--- src/rtl/digitalclock_timekeeper.sv ---
// digitalclock_timekeeper
//   Timekeeping datapath for the digital clock. Divides clk down to a 1 s
//   tick, runs the seconds -> minutes -> hours chain with carries, lets the
//   user bump hours or minutes with a debounced button while a set mode is
//   active, and produces a blink strobe for the digits being edited.
//
// Parameters
//   CLKS_PER_SEC  clk cycles per second; must be >= 2 and even so that the
//                 blink half-period (CLKS_PER_SEC/2) is a whole number.
//
// Ports
//   clk          in   system clock, rising edge
//   reset        in   synchronous, active-high
//   set_hours    in   hours-set mode request (wins over set_minutes)
//   set_minutes  in   minutes-set mode request
//   inc          in   increment button level (synchronised, debounced)
//   hours        out  0..23
//   minutes      out  0..59
//   seconds      out  0..59
//   sec_tick     out  one-cycle pulse per elapsed second, RUN only
//   blink        out  blink strobe, low outside set modes
module digitalclock_timekeeper #(
  parameter int CLKS_PER_SEC = 50_000_000
) (
  input  logic       clk,
  input  logic       reset,
  input  logic       set_hours,
  input  logic       set_minutes,
  input  logic       inc,
  output logic [4:0] hours,
  output logic [5:0] minutes,
  output logic [5:0] seconds,
  output logic       sec_tick,
  output logic       blink
);

  localparam int PRESC_W   = $clog2(CLKS_PER_SEC);
  localparam int HALF_SEC  = CLKS_PER_SEC / 2;
  localparam int BLINK_W   = (HALF_SEC > 1) ? $clog2(HALF_SEC) : 1;

  localparam logic [PRESC_W-1:0] PRESC_MAX = PRESC_W'(CLKS_PER_SEC - 1);
  localparam logic [BLINK_W-1:0] BLINK_MAX = BLINK_W'(HALF_SEC - 1);

  typedef enum logic [1:0] {
    RUN   = 2'd0,
    SET_H = 2'd1,
    SET_M = 2'd2
  } mode_t;

  mode_t              mode;
  logic [PRESC_W-1:0] prescaler;
  logic [BLINK_W-1:0] blink_cnt;
  logic               inc_q;
  logic               inc_rise;
  logic               sec_wrap;
  logic               min_wrap;

  // Modulo-24 increment for the hours field.
  function automatic logic [4:0] inc_mod24(input logic [4:0] v);
    return (v == 5'd23) ? 5'd0 : v + 5'd1;
  endfunction

  // Modulo-60 increment shared by minutes and seconds.
  function automatic logic [5:0] inc_mod60(input logic [5:0] v);
    return (v == 6'd59) ? 6'd0 : v + 6'd1;
  endfunction

  // set_hours has priority when both set requests are asserted.
  always_comb begin
    mode = RUN;
    if (set_hours)
      mode = SET_H;
    else if (set_minutes)
      mode = SET_M;
  end

  // Only a 0->1 transition of the button counts, so a held button (including
  // one already held when a set mode is entered) gives no further increments.
  assign inc_rise = inc & ~inc_q;
  assign sec_wrap = (seconds == 6'd59);
  assign min_wrap = (minutes == 6'd59);

  always_ff @(posedge clk) begin
    if (reset)
      inc_q <= 1'b0;
    else
      inc_q <= inc;
  end

  // Prescaler and second tick. Outside RUN the prescaler is held at zero so
  // the first tick after leaving a set mode arrives a full second later.
  always_ff @(posedge clk) begin
    if (reset) begin
      prescaler <= '0;
      sec_tick  <= 1'b0;
    end else if (mode == RUN) begin
      if (prescaler == PRESC_MAX) begin
        prescaler <= '0;
        sec_tick  <= 1'b1;
      end else begin
        prescaler <= prescaler + PRESC_W'(1);
        sec_tick  <= 1'b0;
      end
    end else begin
      prescaler <= '0;
      sec_tick  <= 1'b0;
    end
  end

  // Time counters. In RUN every carry resolves on the tick edge itself, so
  // 23:59:59 rolls straight to 00:00:00. In set modes only the selected field
  // moves and it wraps on its own without carrying.
  always_ff @(posedge clk) begin
    if (reset) begin
      hours   <= 5'd0;
      minutes <= 6'd0;
      seconds <= 6'd0;
    end else begin
      case (mode)
        SET_H: begin
          seconds <= 6'd0;
          if (inc_rise)
            hours <= inc_mod24(hours);
        end
        SET_M: begin
          seconds <= 6'd0;
          if (inc_rise)
            minutes <= inc_mod60(minutes);
        end
        default: begin
          if (prescaler == PRESC_MAX) begin
            seconds <= inc_mod60(seconds);
            if (sec_wrap) begin
              minutes <= inc_mod60(minutes);
              if (min_wrap)
                hours <= inc_mod24(hours);
            end
          end
        end
      endcase
    end
  end

  // Blink strobe. RUN parks the counter and strobe at zero, which is what
  // makes every set-mode entry start in the same phase; moving between the
  // two set modes does not pass through RUN, so the phase carries over.
  always_ff @(posedge clk) begin
    if (reset) begin
      blink_cnt <= '0;
      blink     <= 1'b0;
    end else if (mode == RUN) begin
      blink_cnt <= '0;
      blink     <= 1'b0;
    end else if (blink_cnt == BLINK_MAX) begin
      blink_cnt <= '0;
      blink     <= ~blink;
    end else begin
      blink_cnt <= blink_cnt + BLINK_W'(1);
    end
  end

endmodule

--- config.mk ---
export PLATFORM = asap7
export DESIGN_NAME = digitalclock_timekeeper
export DESIGN_NICKNAME = d
export VERILOG_FILES = /design/src/rtl/digitalclock_timekeeper.sv
export SDC_FILE = /design/constraint.sdc
export NUM_CORES = 1
export LEC_CHECK = 0
export BUFFER_PORTS_ARGS = -buffer_cell BUFx4_ASAP7_75t_R
export CORE_MARGIN = 1
export CORE_UTILIZATION = 60
export CORNER = BC
export DETAILED_ROUTE_END_ITERATION = 6
export GPL_TIMING_DRIVEN = 0
export PLACE_DENSITY = 0.79
export SKIP_CTS_REPAIR_TIMING = 1
export SYNTH_ARGS = -nofsm -noshare
export SYNTH_HDL_FRONTEND = slang
export SYNTH_SLANG_ARGS = --single-unit
--- constraint.sdc ---
# times in ps, capacitances in fF
create_clock -name clk -period 590 [get_ports clk]
set_input_delay 29.5 -clock clk [delete_from_list [all_inputs] [get_ports clk]]
set_output_delay 29.5 -clock clk [all_outputs]
set_load 2 [all_outputs]
==> results of run 1 <==
==> registers in the layout, summed over array words and instances (netlist names) <==
signal / cells
prescaler: 26
sec_tick: 1
minutes: 6
blink_cnt: 25
blink: 1
seconds: 6
inc_q: 1
hours: 5
==> cell families (layout without fill, tap and decap cells) <==
logic type      after synthesis  in the layout  synth area share [%]
xor+xnor                     17             17                  5.87
simple gates                173            173                  34.9
buf+inv                      40             80                  4.87
compound gates               40             40                  9.77
flops                        71             71                  44.6
==> where the power goes <==
| part | internal (mW) | leakage [nW] | switching (mW) | total (mW) |
|---|---|---|---|---|
| Combinational | 0.00613 | 20.6 | 0.00683 | 0.0130 |
| Clock | 0.0866 | 1.80 | 0.0674 | 0.154 |
| Sequential | 0.182 | 11.7 | 0.00155 | 0.183 |
| Total | 0.274 | 34.1 | 0.0758 | 0.350 |
==> worst min-delay path: cells and delay by family <==
kind | cells | cell delay [ps]
AND/OR/NAND/NOR | 1 | 15
AO/OA/AOI/OAI | 1 | 6
buffers and inverters | 1 | 16
==> synthesized netlist by cell type (all sizes together) <==
cell type	number
AND2	17
AND3	48
AND4	4
AO21	5
AOI21	9
BUF	12
DFFHQN	71
INV	28
NAND2	30
NAND3	1
NOR2	5
NOR3	1
OA21	3
OA211	4
OA22	1
OAI21	17
OAI22	1
OR2	16
OR3	25
OR4	16
OR5	10
XNOR2	6
XOR2	11
==> routing by layer <==
metal / vias to the layer above / wire length, µm / track usage [%]
M1: 1247 / - / -
M2: 1589 / 289 / 18.1
M3: 118 / 322 / 14.3
M4: 17 / 52 / 3.24
M5: 0 / 14 / 2.70
M6: 0 / 0 / 0
M7: - / 0 / 0
==> cell type report <==
class / count / area share, %
Buffer: 12 / 1.96
Multi-Input combinational cell: 230 / 44.4
Timing Repair Buffer: 24 / 4.53
Clock buffer: 14 / 3.78
Inverter: 28 / 2.32
Sequential cell: 71 / 39.2
Clock inverter: 2 / 0.276
Tap cell: 64 / 3.53
==> worst max-delay path by stage <==
stage                          endpoint          from  slack [ps]  cells after the start
after detailed placement  blink_cnt[24]  blink_cnt[0]         283                      9
after floorplan           blink_cnt[24]  blink_cnt[0]         292                      9
after CTS                 blink_cnt[24]  blink_cnt[1]         285                      9
final                     blink_cnt[24]  blink_cnt[1]         283                      9
after global routing      blink_cnt[24]  blink_cnt[1]         277                      9
after global placement    blink_cnt[24]  blink_cnt[0]         285                      9
==> results.txt, run 1 <==
- Routed WL per cell: 1.53 µm
* Final std cells w/o fill: 445
- The first detailed-routing pass took 2 iterations.
- Share of the synthesized area in the top cell type: 44.6%
- In this run the critical register-to-register path is launched from blink_cnt[1].
- Clock tree synthesis inserted a total of 9 buffers.
* Synth unique cells: 31
* Setup slack of the most critical reg-to-reg path: 283 ps
- Count of synthesis-stage warnings from yosys: 1
* Setup repair after global routing missed its margin: no
- Number of buffers and inverters on the critical path: 2
* Max Transition Viols Final: 0
- Number of global-route vias before repair: 2,847
- In this run the static leakage power is 34.1 nW.
* Count of endpoints failing hold in the final timing report: 0
* Clock tree skew after final layout: 4.37 ps
- STA classifies the critical path endpoint as a flop.
- In this run the core area contains 32 standard-cell rows.
- OpenSTA, run right after detailed placement, puts the worst setup slack at 283 ps.
* Area enclosed by the die boundary: 117 µm²
* Count of mapped cells out of synthesis: 341
- 24 I/O pins were placed.
- Req. time, crit path: 629 ps
* Vias/cell: 6.68
- Sequential cell area: 20.7 µm²
- Routed Wire Length: 679 µm
* Final period util: 52.0%
* Area of the multi-input gates: 23.5 µm²
- Worst hold margin: 7.51 ps
- In this run the cell area of the synthesized design comes to 46.4 µm².
- Once detail routing completed, the nets flagged for antenna violations numbered 0.
* Total GRT Usage: 7.79%
- In this run the most critical hold path is launched from set_minutes.
- In this run, the number of DRC markers left after iteration 0 of detailed routing was 32.
* Number of instances in the placed design: 427
- Number of cells on the worst hold path: 3
- 0 antenna diodes ended up in the layout.
- Placeable core area: 75.6 µm²
- Clock-pin slew was measured on the worst setup and hold paths at 26 ps.
- Clk buf depth: 2
* Worst-path fanout max: 9
- Number of port buffers: 22
* Syn Area/Cell: 0.136 µm²
* Htree depth: 3
- The critical path in this run is classified as flop to flop.
- In this run the clock root is driven by a BUFx2.
- Register-to-Register Path Depth: 9
- Final estimated routing congestion in global placement: 0.533
- Worst Hold Class: input pin to flop
- For this run, the slowest stage of the critical path takes 50 ps.
* Die height: 10.8 µm
- The largest individual stage delay along the critical path comes from the cell DFFHQNx1.
- Transition time of the tightest slew-check pin: 54.8 ps
- In the routed design, unresolved DRC markers number 0.
- In this run the cell area measured after placement is 50.5 µm².
- Data arrives at the worst endpoint at 346 ps.
* Sequence of cells on the critical path: OR5x2 > OR3x2 > OR4x1 > BUFx6f > OR4x1 > BUFx6f > OR5x1 > XOR2x2 > AND2x4
- Setup violations remaining at the end of the flow were counted as 0.
* Number of clock sinks seen by CTS: 71
* Power per unit of standard cell area: 6630 nW/µm²
* Worst skew pair latency: 47 ps
- After layout, the worst setup slack is 283 ps.
- Starting density of the core: 61.4%
- Derived from the worst setup path, the maximum achievable clock frequency is 3.26 GHz.
- Compared with the post-synthesis result, the final layout area differs by 13.8%.
- For this run the aggregate overflow at the end of global routing stands at 0.
- The net count of the finished layout is 381.
- Global-route wire length before repair: 1170 µm
* Overall power consumption: 0.350 mW
- End-of-flow core utilization: 69.9%
* Net count after synthesis: 346
- In this run the horizontal extent of the chip is 10.8 µm.
- TritonCTS built the clock tree.
- The flow ran to the end, and the final reports show no timing, DRC or antenna violations.
- Most frequent cells in the layout: DFFHQNx1 (71), AND3x1 (47), NAND2x1 (30)
* Pin count of the biggest net entering global routing: 13
* Largest voltage drop on the vdd net: 2.20 mV
* Routed vias: 2,971
- Share of final-layout standard cells stronger than drive strength 1: 30.7%
- The worst pin sits at a relative slew slack of 82.9%.
- The worst hold path terminates at seconds[5].
- The library cell used most frequently in the layout, excluding fill and tap cells, is DFFHQNx1.
- Register area share after synthesis: 44.6%
- Synthesized flop and latch total: 71
- Worst reg2reg endpoint: blink_cnt[24]
- Ranking of synthesized cells by area: DFFHQNx1 (45%), AND3x1 (8.9%), NAND2x1 (5.7%), OAI21x1 (4.3%), XOR2x2 (3.8%)
* Top cell type by total area after synthesis: DFFHQNx1
- The HPWL after detailed placement is 480 µm.
* Max-capacitance violation count: 0
* TNS Setup: 0 ps
- After routing the design area is 52.8 µm².
* Filler cell count: 394
* Final critical-path required period: 307 ps
- Among cell families on the critical path, the largest total delay comes from simple AND/OR/NAND/NOR gates.
- STA classifies the critical path startpoint as a flop.
Power figures use the tool's default switching activity.
==> inputs of run 2 (changes only) <==
- ABC_AREA: not set -> 1
- CORE_UTILIZATION: 60 -> 55
- PLACE_DENSITY: 0.79 -> 0.76
- clock period: 590 -> 250 ps (I/O delays scaled with it)
==> run 2 against run 1 <==
Against the previous run: design area up 21%; hold slack better by 3.1 ps; final cell count up 31%; utilization down 6.8 points; largest cell class unchanged.
==> results.txt, run 2 <==
- In this run the cell area of the synthesized design comes to 57.1 µm².
- For this run, global-route usage on M2 was measured as 17.1%.
* Sequence of cells on the critical path: NOR2x2 > NAND2x2 > NOR3x2 > AND3x2 > AOI21x1 > INVx3 > BUFx6f > NOR2x2 > AND2x4
* Final setup fails: 0
- The worst hold path begins at set_hours.
* Violation count after the first detailed-route iteration: 87
* Most flops, register: prescaler
* Overall overflow remaining after global route: 0
- The synthesized design devotes to its leading area cell type 36.3% of total area.
* Max Transition Viols Final: 0
* Clock share of power: 41.3%
* Sequential cell area: 20.7 µm²
- Count of endpoints failing hold in the final timing report: 0
- The synthesized netlist contains 35 unique library cells.
* Req. time, crit path: 288 ps
- Clk buf depth: 2
- Internal power: 0.630 mW
- Max-capacitance violation count: 0
- At the pin with the least slew margin, the transition time is 69.4 ps.
* Total number of placement rows: 37
- A synthesized cell averages 0.123 µm².
- Highest cell delay on the worst timing path: 54 ps
- Placed wire-length estimate: 653 µm
- Worst hold margin: 10.6 ps
- The die is 12.2 µm wide.
- The die is 12.2 µm tall.
* Share of final-layout standard cells stronger than drive strength 1: 25.4%
- Count of boundary I/O pins: 24
* Data arrival time of the critical path: 256 ps
* Largest voltage drop on the vdd net: 4.02 mV
- Register area share after synthesis: 36.3%
- Setup repair after global routing missed its margin: no
* Top cell type by total area after synthesis: DFFHQNx1
- The path class of the tightest hold or removal check is input pin to flop.
- Setup slack of the most critical reg-to-reg path: 33 ps
* Area added between synthesis and finish: 12.1%
- TNS Setup: 0 ps
- In this run the critical register-to-register path is launched from blink_cnt[0].
- Number of buffers and inverters on the critical path: 2
* Number of cells on the worst hold path: 4
- In the final design database the tool counted 508 nets.
- Routed vias: 3,570
- Post-synthesis async set-or-reset flop share: 0%
* Ranking of synthesized cells by area: DFFHQNx1 (36%), NOR2x1 (9.0%), NAND2x1 (7.4%), AND3x1 (6.0%), INVx1 (5.4%)
- TritonCTS buffer count: 9
- Switching Share: 22.2%
- Final period util: 87.0%
- Synthesis produced 463 cells.
* Htree depth: 3
- Counting stages on the worst path, the most repeated cell is NOR2x2.
- After synthesis the netlist holds a flip-flop and latch count of 71.
- Number of clock sinks seen by CTS: 71
- Once detail routing completed, the nets flagged for antenna violations numbered 0.
* Diode insertion count for antenna repair: 0
- The critical path starts at blink_cnt[0].
* Register-to-Register Path Depth: 9
* Worst max-slew margin expressed relative to the limit: 78.3%
* Pin count of the biggest net entering global routing: 12
- Routed Wire Length: 837 µm
* Master cell of the clock root buffer: BUFx2
* Count of synthesis-stage warnings from yosys: 1
- Max Clk Rate: 4.60 GHz
- Routability-driven placement finished with a final weighted congestion of 0.520.
- Highest-delay cell along the critical path: DFFHQNx1
* Kind of cell with the highest combined delay on the critical path: simple AND/OR/NAND/NOR gates
* Filler cell count: 520
- Worst skew pair latency: 46 ps
- STA classifies the critical path startpoint as a flop.
- Routing usage on M4: 1.74%
* Drt drc: 0
- The worst path in the final design needs a cycle of 217 ps, including I/O delays and setup.
- In the synthesized netlist the dominant register cell turns out to be DFFHQNx1.
* Routed WL per cell: 1.44 µm
- The commonest cells after synthesis are DFFHQNx1 (71), INVx1 (71), NOR2x1 (59).
- Dividing total power by cell area gives a power density of 12,600 nW/µm².
- Highest-utilization routing layer at the global route stage: M2
- Run status: finished clean
- Overall power consumption: 0.809 mW
- The worst setup path is of the flop to flop kind.
- Type of destination of the critical path: flop
- Pre-antenna DRT Iters: 2
* Standby leakage power: 39.0 nW
- Top flop regs: prescaler (26), blink_cnt (25)
- Global-route wire length before repair: 1450 µm
- End-of-flow core utilization: 63.1%
- Clock tree skew after final layout: 4.08 ps
- The register with the most flip-flops in the layout has 26 of them.
- Total GRT Usage: 7.27%
- In this run the critical register-to-register path is captured at blink_cnt[22].
- The count of buffers added on input and output ports is 23.
- Power dissipated by switching net loads: 0.179 mW
* Starting density of the core: 56.3%
- The library cells used most frequently in the layout, excluding fill and tap cells, are INVx1 (71), DFFHQNx1 (71), NOR2x1 (59).
* Vias/cell: 6.13
- In this run, flip-flops and latches consume 53.4% of the power.
- Placeable core area: 101 µm²
- Along the worst path, the maximum fanout reaches 10.
* M3 Resource Use GR: 14.2%
- The via count of the first global-routing pass was 3,375.
- Net count after synthesis: 468
* Sink of the worst hold path: minutes[5]
* Area enclosed by the die boundary: 149 µm²
- Combinational cells account for 5.3% of the total power.
* Clock Pin Slew Worst Setup and Hold Paths: 26 ps
- The multi-input combinational cells in the finished layout cover a total of 32.2 µm².
* TritonCTS clock tree: built
## run 2: changes by cell type after synthesis, moves of 16 or more
cell	delta
AO21x1	+20
AOI21x1	+16
INVx1	+43
NAND2x1	+18
NOR2x1	+54
OR3x1	-19
## run 2: cells by family after synthesis
group | synth area share [%]
buffers and inverters | 7.33
xor gates and xnor gates | 3.96
DFF | 36.3
and+or+nand+nor | 38.3
AOI/OAI and AO/OA | 14.1
## run 2: stage by stage
step                setup slack (ps)  cells  cell area (µm²)
floorplan                       48.9    463             57.1
global placement                37.3    560             61.6
detailed placement              34.3    560             61.6
CTS                             35.8    576             63.5
global route                    24.7    582             64.0
finish                          32.6    582             64.0
## run 2: power by group through the flow
stage          Combinational [mW]  Clock, mW  Sequential, mW
2_1_floorplan              0.0327          0           0.450
3_3_place_gp               0.0408          0           0.450
3_5_place_dp               0.0410          0           0.450
4_1_cts                    0.0411      0.337           0.432
5_1_grt                    0.0449      0.351           0.433
6_report                   0.0428      0.334           0.432
## run 2: worst register-to-register path: stages, from the launching register on
cell and delay (ps):
DFFHQNx1 54, NOR2x2 18, NAND2x2 23, NOR3x2 15, AND3x2 20, AOI21x1 23, INVx3 11, BUFx6f 19
NOR2x2 13, AND2x4 14
## run 2: metal layers
layer	vias to the layer above	wire length, µm
M4	24	44
M2	1886	362
M6	0	0
M5	0	18
M3	114	411
M1	1546	-
M7	-	0
## run 2: final cells by class
cell class / count / area share (%)
inverters: 75 / 5.24
multi-input cells: 310 / 50.3
clock buffers: 16 / 3.03
flip-flops and latches: 71 / 32.4
well taps: 74 / 3.37
repair buffers: 29 / 4.35
plain buffers: 7 / 1.30
## run 2: how the worst max path moves through the flow
stage / end / cells after the start / slack, ps
after CTS: blink_cnt[22] / 9 / 36
after floorplan: blink_cnt[22] / 9 / 49
after global placement: blink_cnt[22] / 9 / 37
after detailed placement: blink_cnt[22] / 9 / 34
final: blink_cnt[22] / 9 / 33
after global routing: minutes[4] / 7 / 25
==> inputs of run 3 (changes only) <==
- MAX_ROUTING_LAYER: not set -> M5
==> run 3 against run 2 <==
Against the previous run: hold slack got worse by 0.70 ps; design area stayed put; clock power about the same; critical endpoint unchanged; largest power group unchanged; highest routed layer unchanged; flip-flop and latch count is the same; sequential share of layout area did not move; critical path depth is the same; maximum frequency is 0.23% higher; via count down 0.78%; worst setup slack improved by 0.50 ps; die area stayed put; total power hardly changed.
==> results.txt, run 3 (same netlist as run 2, synthesis figures left out) <==
* Start of the worst register-to-register path: blink_cnt[0]
* Sequence of cells on the critical path: NOR2x2 > NAND2x2 > NOR3x2 > AND3x2 > AOI21x1 > INVx3 > BUFx6f > NOR2x2 > AND2x4
- Counting instances, the worst hold path has a depth of 4.
- Number of nets in the layout: 508
* Top flop regs: prescaler (26), blink_cnt (25)
- Worst Hold Class: input pin to flop
- Max-cap violations in this run came to 0.
- Routed M2 length: 363 µm
- M2 is the most crowded layer.
- TNS Setup: 0 ps
* Master cell of the clock root buffer: BUFx2
* Overall power consumption: 0.809 mW
- Setup violations remaining at the end of the flow were counted as 0.
- Overall overflow remaining after global route: 0
* Type of destination of the critical path: flop
- Before antenna repair, the detailed router went through 3 iterations.
- Final period util: 86.8%
- For hold timing, the worst endpoint is minutes[5].
- At the worst endpoint, the required time is 289 ps.
* Data arrival time of the critical path: 256 ps
- Starting density of the core: 56.3%
- Number of clock sinks seen by CTS: 71
* Run status: finished clean
* Register-to-Register Path Depth: 9
- Diode insertion count for antenna repair: 0
* Routed WL per cell: 1.44 µm
- Area enclosed by the die boundary: 149 µm²
* End-of-flow core utilization: 63.1%
* Transition time of the tightest slew-check pin: 69.1 ps
- Among cell families on the critical path, the largest total delay comes from simple AND/OR/NAND/NOR gates.
- Max Clk Rate: 4.61 GHz
- In this run the static leakage power is 39.0 nW.
- Combinational logic is responsible for 5.3% of the overall power.
* Number of buffers and inverters on the critical path: 2
* Routed wire length on M3: 411 µm
* Post-detailed-route count of antenna-violating nets: 0
- Global routing consumed, on the M2 layer, 17.0% of the routing resources.
* Path type of the worst setup path: flop to flop
- Placeable core area: 101 µm²
- Max Transition Viols Final: 0
- The congestion estimate from routability-driven global placement came to 0.574.
- TritonCTS built the clock tree.
- Counting the buffers created by CTS gives 9.
- The final route contains 3,542 vias.
* Sequential cell fraction of total power: 53.4%
- Worst-case setup slack after placement: 34.2 ps
* Htree depth: 3
- The largest individual stage delay along the critical path comes from the cell DFFHQNx1.
- Of all nets on the critical path, the largest fanout is 10.
- Power dissipated by switching net loads: 0.180 mW
* Routing usage on M4: 2.30%
- After layout, the worst setup slack is 33.1 ps.
- Filler cell count: 520
- Horizontal die dimension: 12.2 µm
* Area added between synthesis and finish: 12.1%
- Largest voltage drop on the vdd net: 4.02 mV
- For this run, global-route usage on M3 was measured as 14.3%.
* Placed wire-length estimate: 653 µm
- Across every metal layer, demand over resource in global routing totals 9.52%.
- By instance count, the cell type seen most on the critical path is NOR2x2.
- Setup repair after global routing missed its margin: no
* Worst max-slew margin expressed relative to the limit: 78.4%
* Total number of placement rows: 37
- In this run the most critical hold path is launched from set_hours.
* Number of global-route vias before repair: 3,369
- Drt drc: 0
- In the detailed route, the total length drawn on M4 is 43 µm.
- On the final layout, the worst clock skew is 4.06 ps.
- Worst reg2reg endpoint: blink_cnt[22]
- The largest single stage delay on the critical path is 54 ps.
- Setup slack of the most critical reg-to-reg path: 33 ps
- In this run the number of cells on the critical path is 9.
- Violation count after the first detailed-route iteration: 81
* Power per unit of standard cell area: 12,700 nW/µm²
- The register with the most flip-flops in the final layout is prescaler.
- Number of port buffers: 23
* Most frequent cells in the layout: INVx1 (71), DFFHQNx1 (71), NOR2x1 (59)
- Counting along the longest clock path gives a buffer depth of 2.
* Count of endpoints failing hold in the final timing report: 0
- The register with the most flip-flops in the layout has 26 of them.
- Per report_power, the clock group accounts for 41.3% of the total.
- Internal power: 0.630 mW
* Worst skew pair latency: 47 ps
- Vias/cell: 6.09
- Count of boundary I/O pins: 24
- Entering global routing, the biggest net connects 12 pins.
* Global-route wire length before repair: 1450 µm
- The post-route netlist has 25.4% of its cells at a drive strength greater than 1.
* Die height: 12.2 µm
- Clock-pin slew was measured on the worst setup and hold paths at 26 ps.
- Kind of launch point of the worst setup path: flop
- For the finished layout, the period the worst path requires is 217 ps.
- Switching Share: 22.2%
- The routed design has 836 µm of wire.
[run 3: cell counts in the layout (fill, tap and decap cells not counted)]
No cell type changed its count.
[run 3: per-stage QoR]
step / hold WS [ps] / area, µm² / cells
after floorplan: 14.7 / 57.1 / 463
after global placement: 33.7 / 61.6 / 560
after detailed placement: 34.1 / 61.6 / 560
after CTS: -17.2 / 63.5 / 576
after global routing: 7.31 / 64.0 / 582
final: 9.87 / 64.0 / 582
[run 3: worst max path at each step]
stage	from	to	slack (ps)
after floorplan	blink_cnt[0]	blink_cnt[22]	49
after global placement	blink_cnt[0]	blink_cnt[22]	37
after detailed placement	blink_cnt[0]	blink_cnt[22]	34
after CTS	blink_cnt[0]	blink_cnt[22]	36
after global routing	prescaler[2]	minutes[4]	25
final	blink_cnt[0]	blink_cnt[22]	33
[run 3: layer usage]
layer | vias up | part of all wire, %
M6 | 0 | 0
M5 | 0 | 2.0
M7 | - | 0
M1 | 1546 | -
M4 | 23 | 5.1
M2 | 1873 | 43
M3 | 100 | 49
[run 3: power groups by stage]
stage          Combinational [mW]  Clock (mW)  Sequential, mW
2_1_floorplan              0.0327           0           0.450
3_3_place_gp               0.0408           0           0.450
3_5_place_dp               0.0410           0           0.450
4_1_cts                    0.0411       0.337           0.432
5_1_grt                    0.0449       0.352           0.433
6_report                   0.0429       0.334           0.432
[run 3: layout make-up]
| class | instances | area (µm²) | share of cell area [%] |
|---|---|---|---|
| well taps | 74 | 2.16 | 3.37 |
| inverters | 75 | 3.35 | 5.24 |
| flip-flops and latches | 71 | 20.7 | 32.4 |
| clock buffers | 16 | 1.94 | 3.03 |
| multi-input cells | 310 | 32.2 | 50.3 |
| plain buffers | 7 | 0.831 | 1.30 |
| repair buffers | 29 | 2.78 | 4.35 |
[run 3: worst reg2reg max path, stage by stage (launching register included)]
cell      delay (ps)
DFFHQNx1          54
NOR2x2            18
NAND2x2           23
NOR3x2            15
AND3x2            20
AOI21x1           23
INVx3             11
BUFx6f            19
NOR2x2            12
AND2x4            14
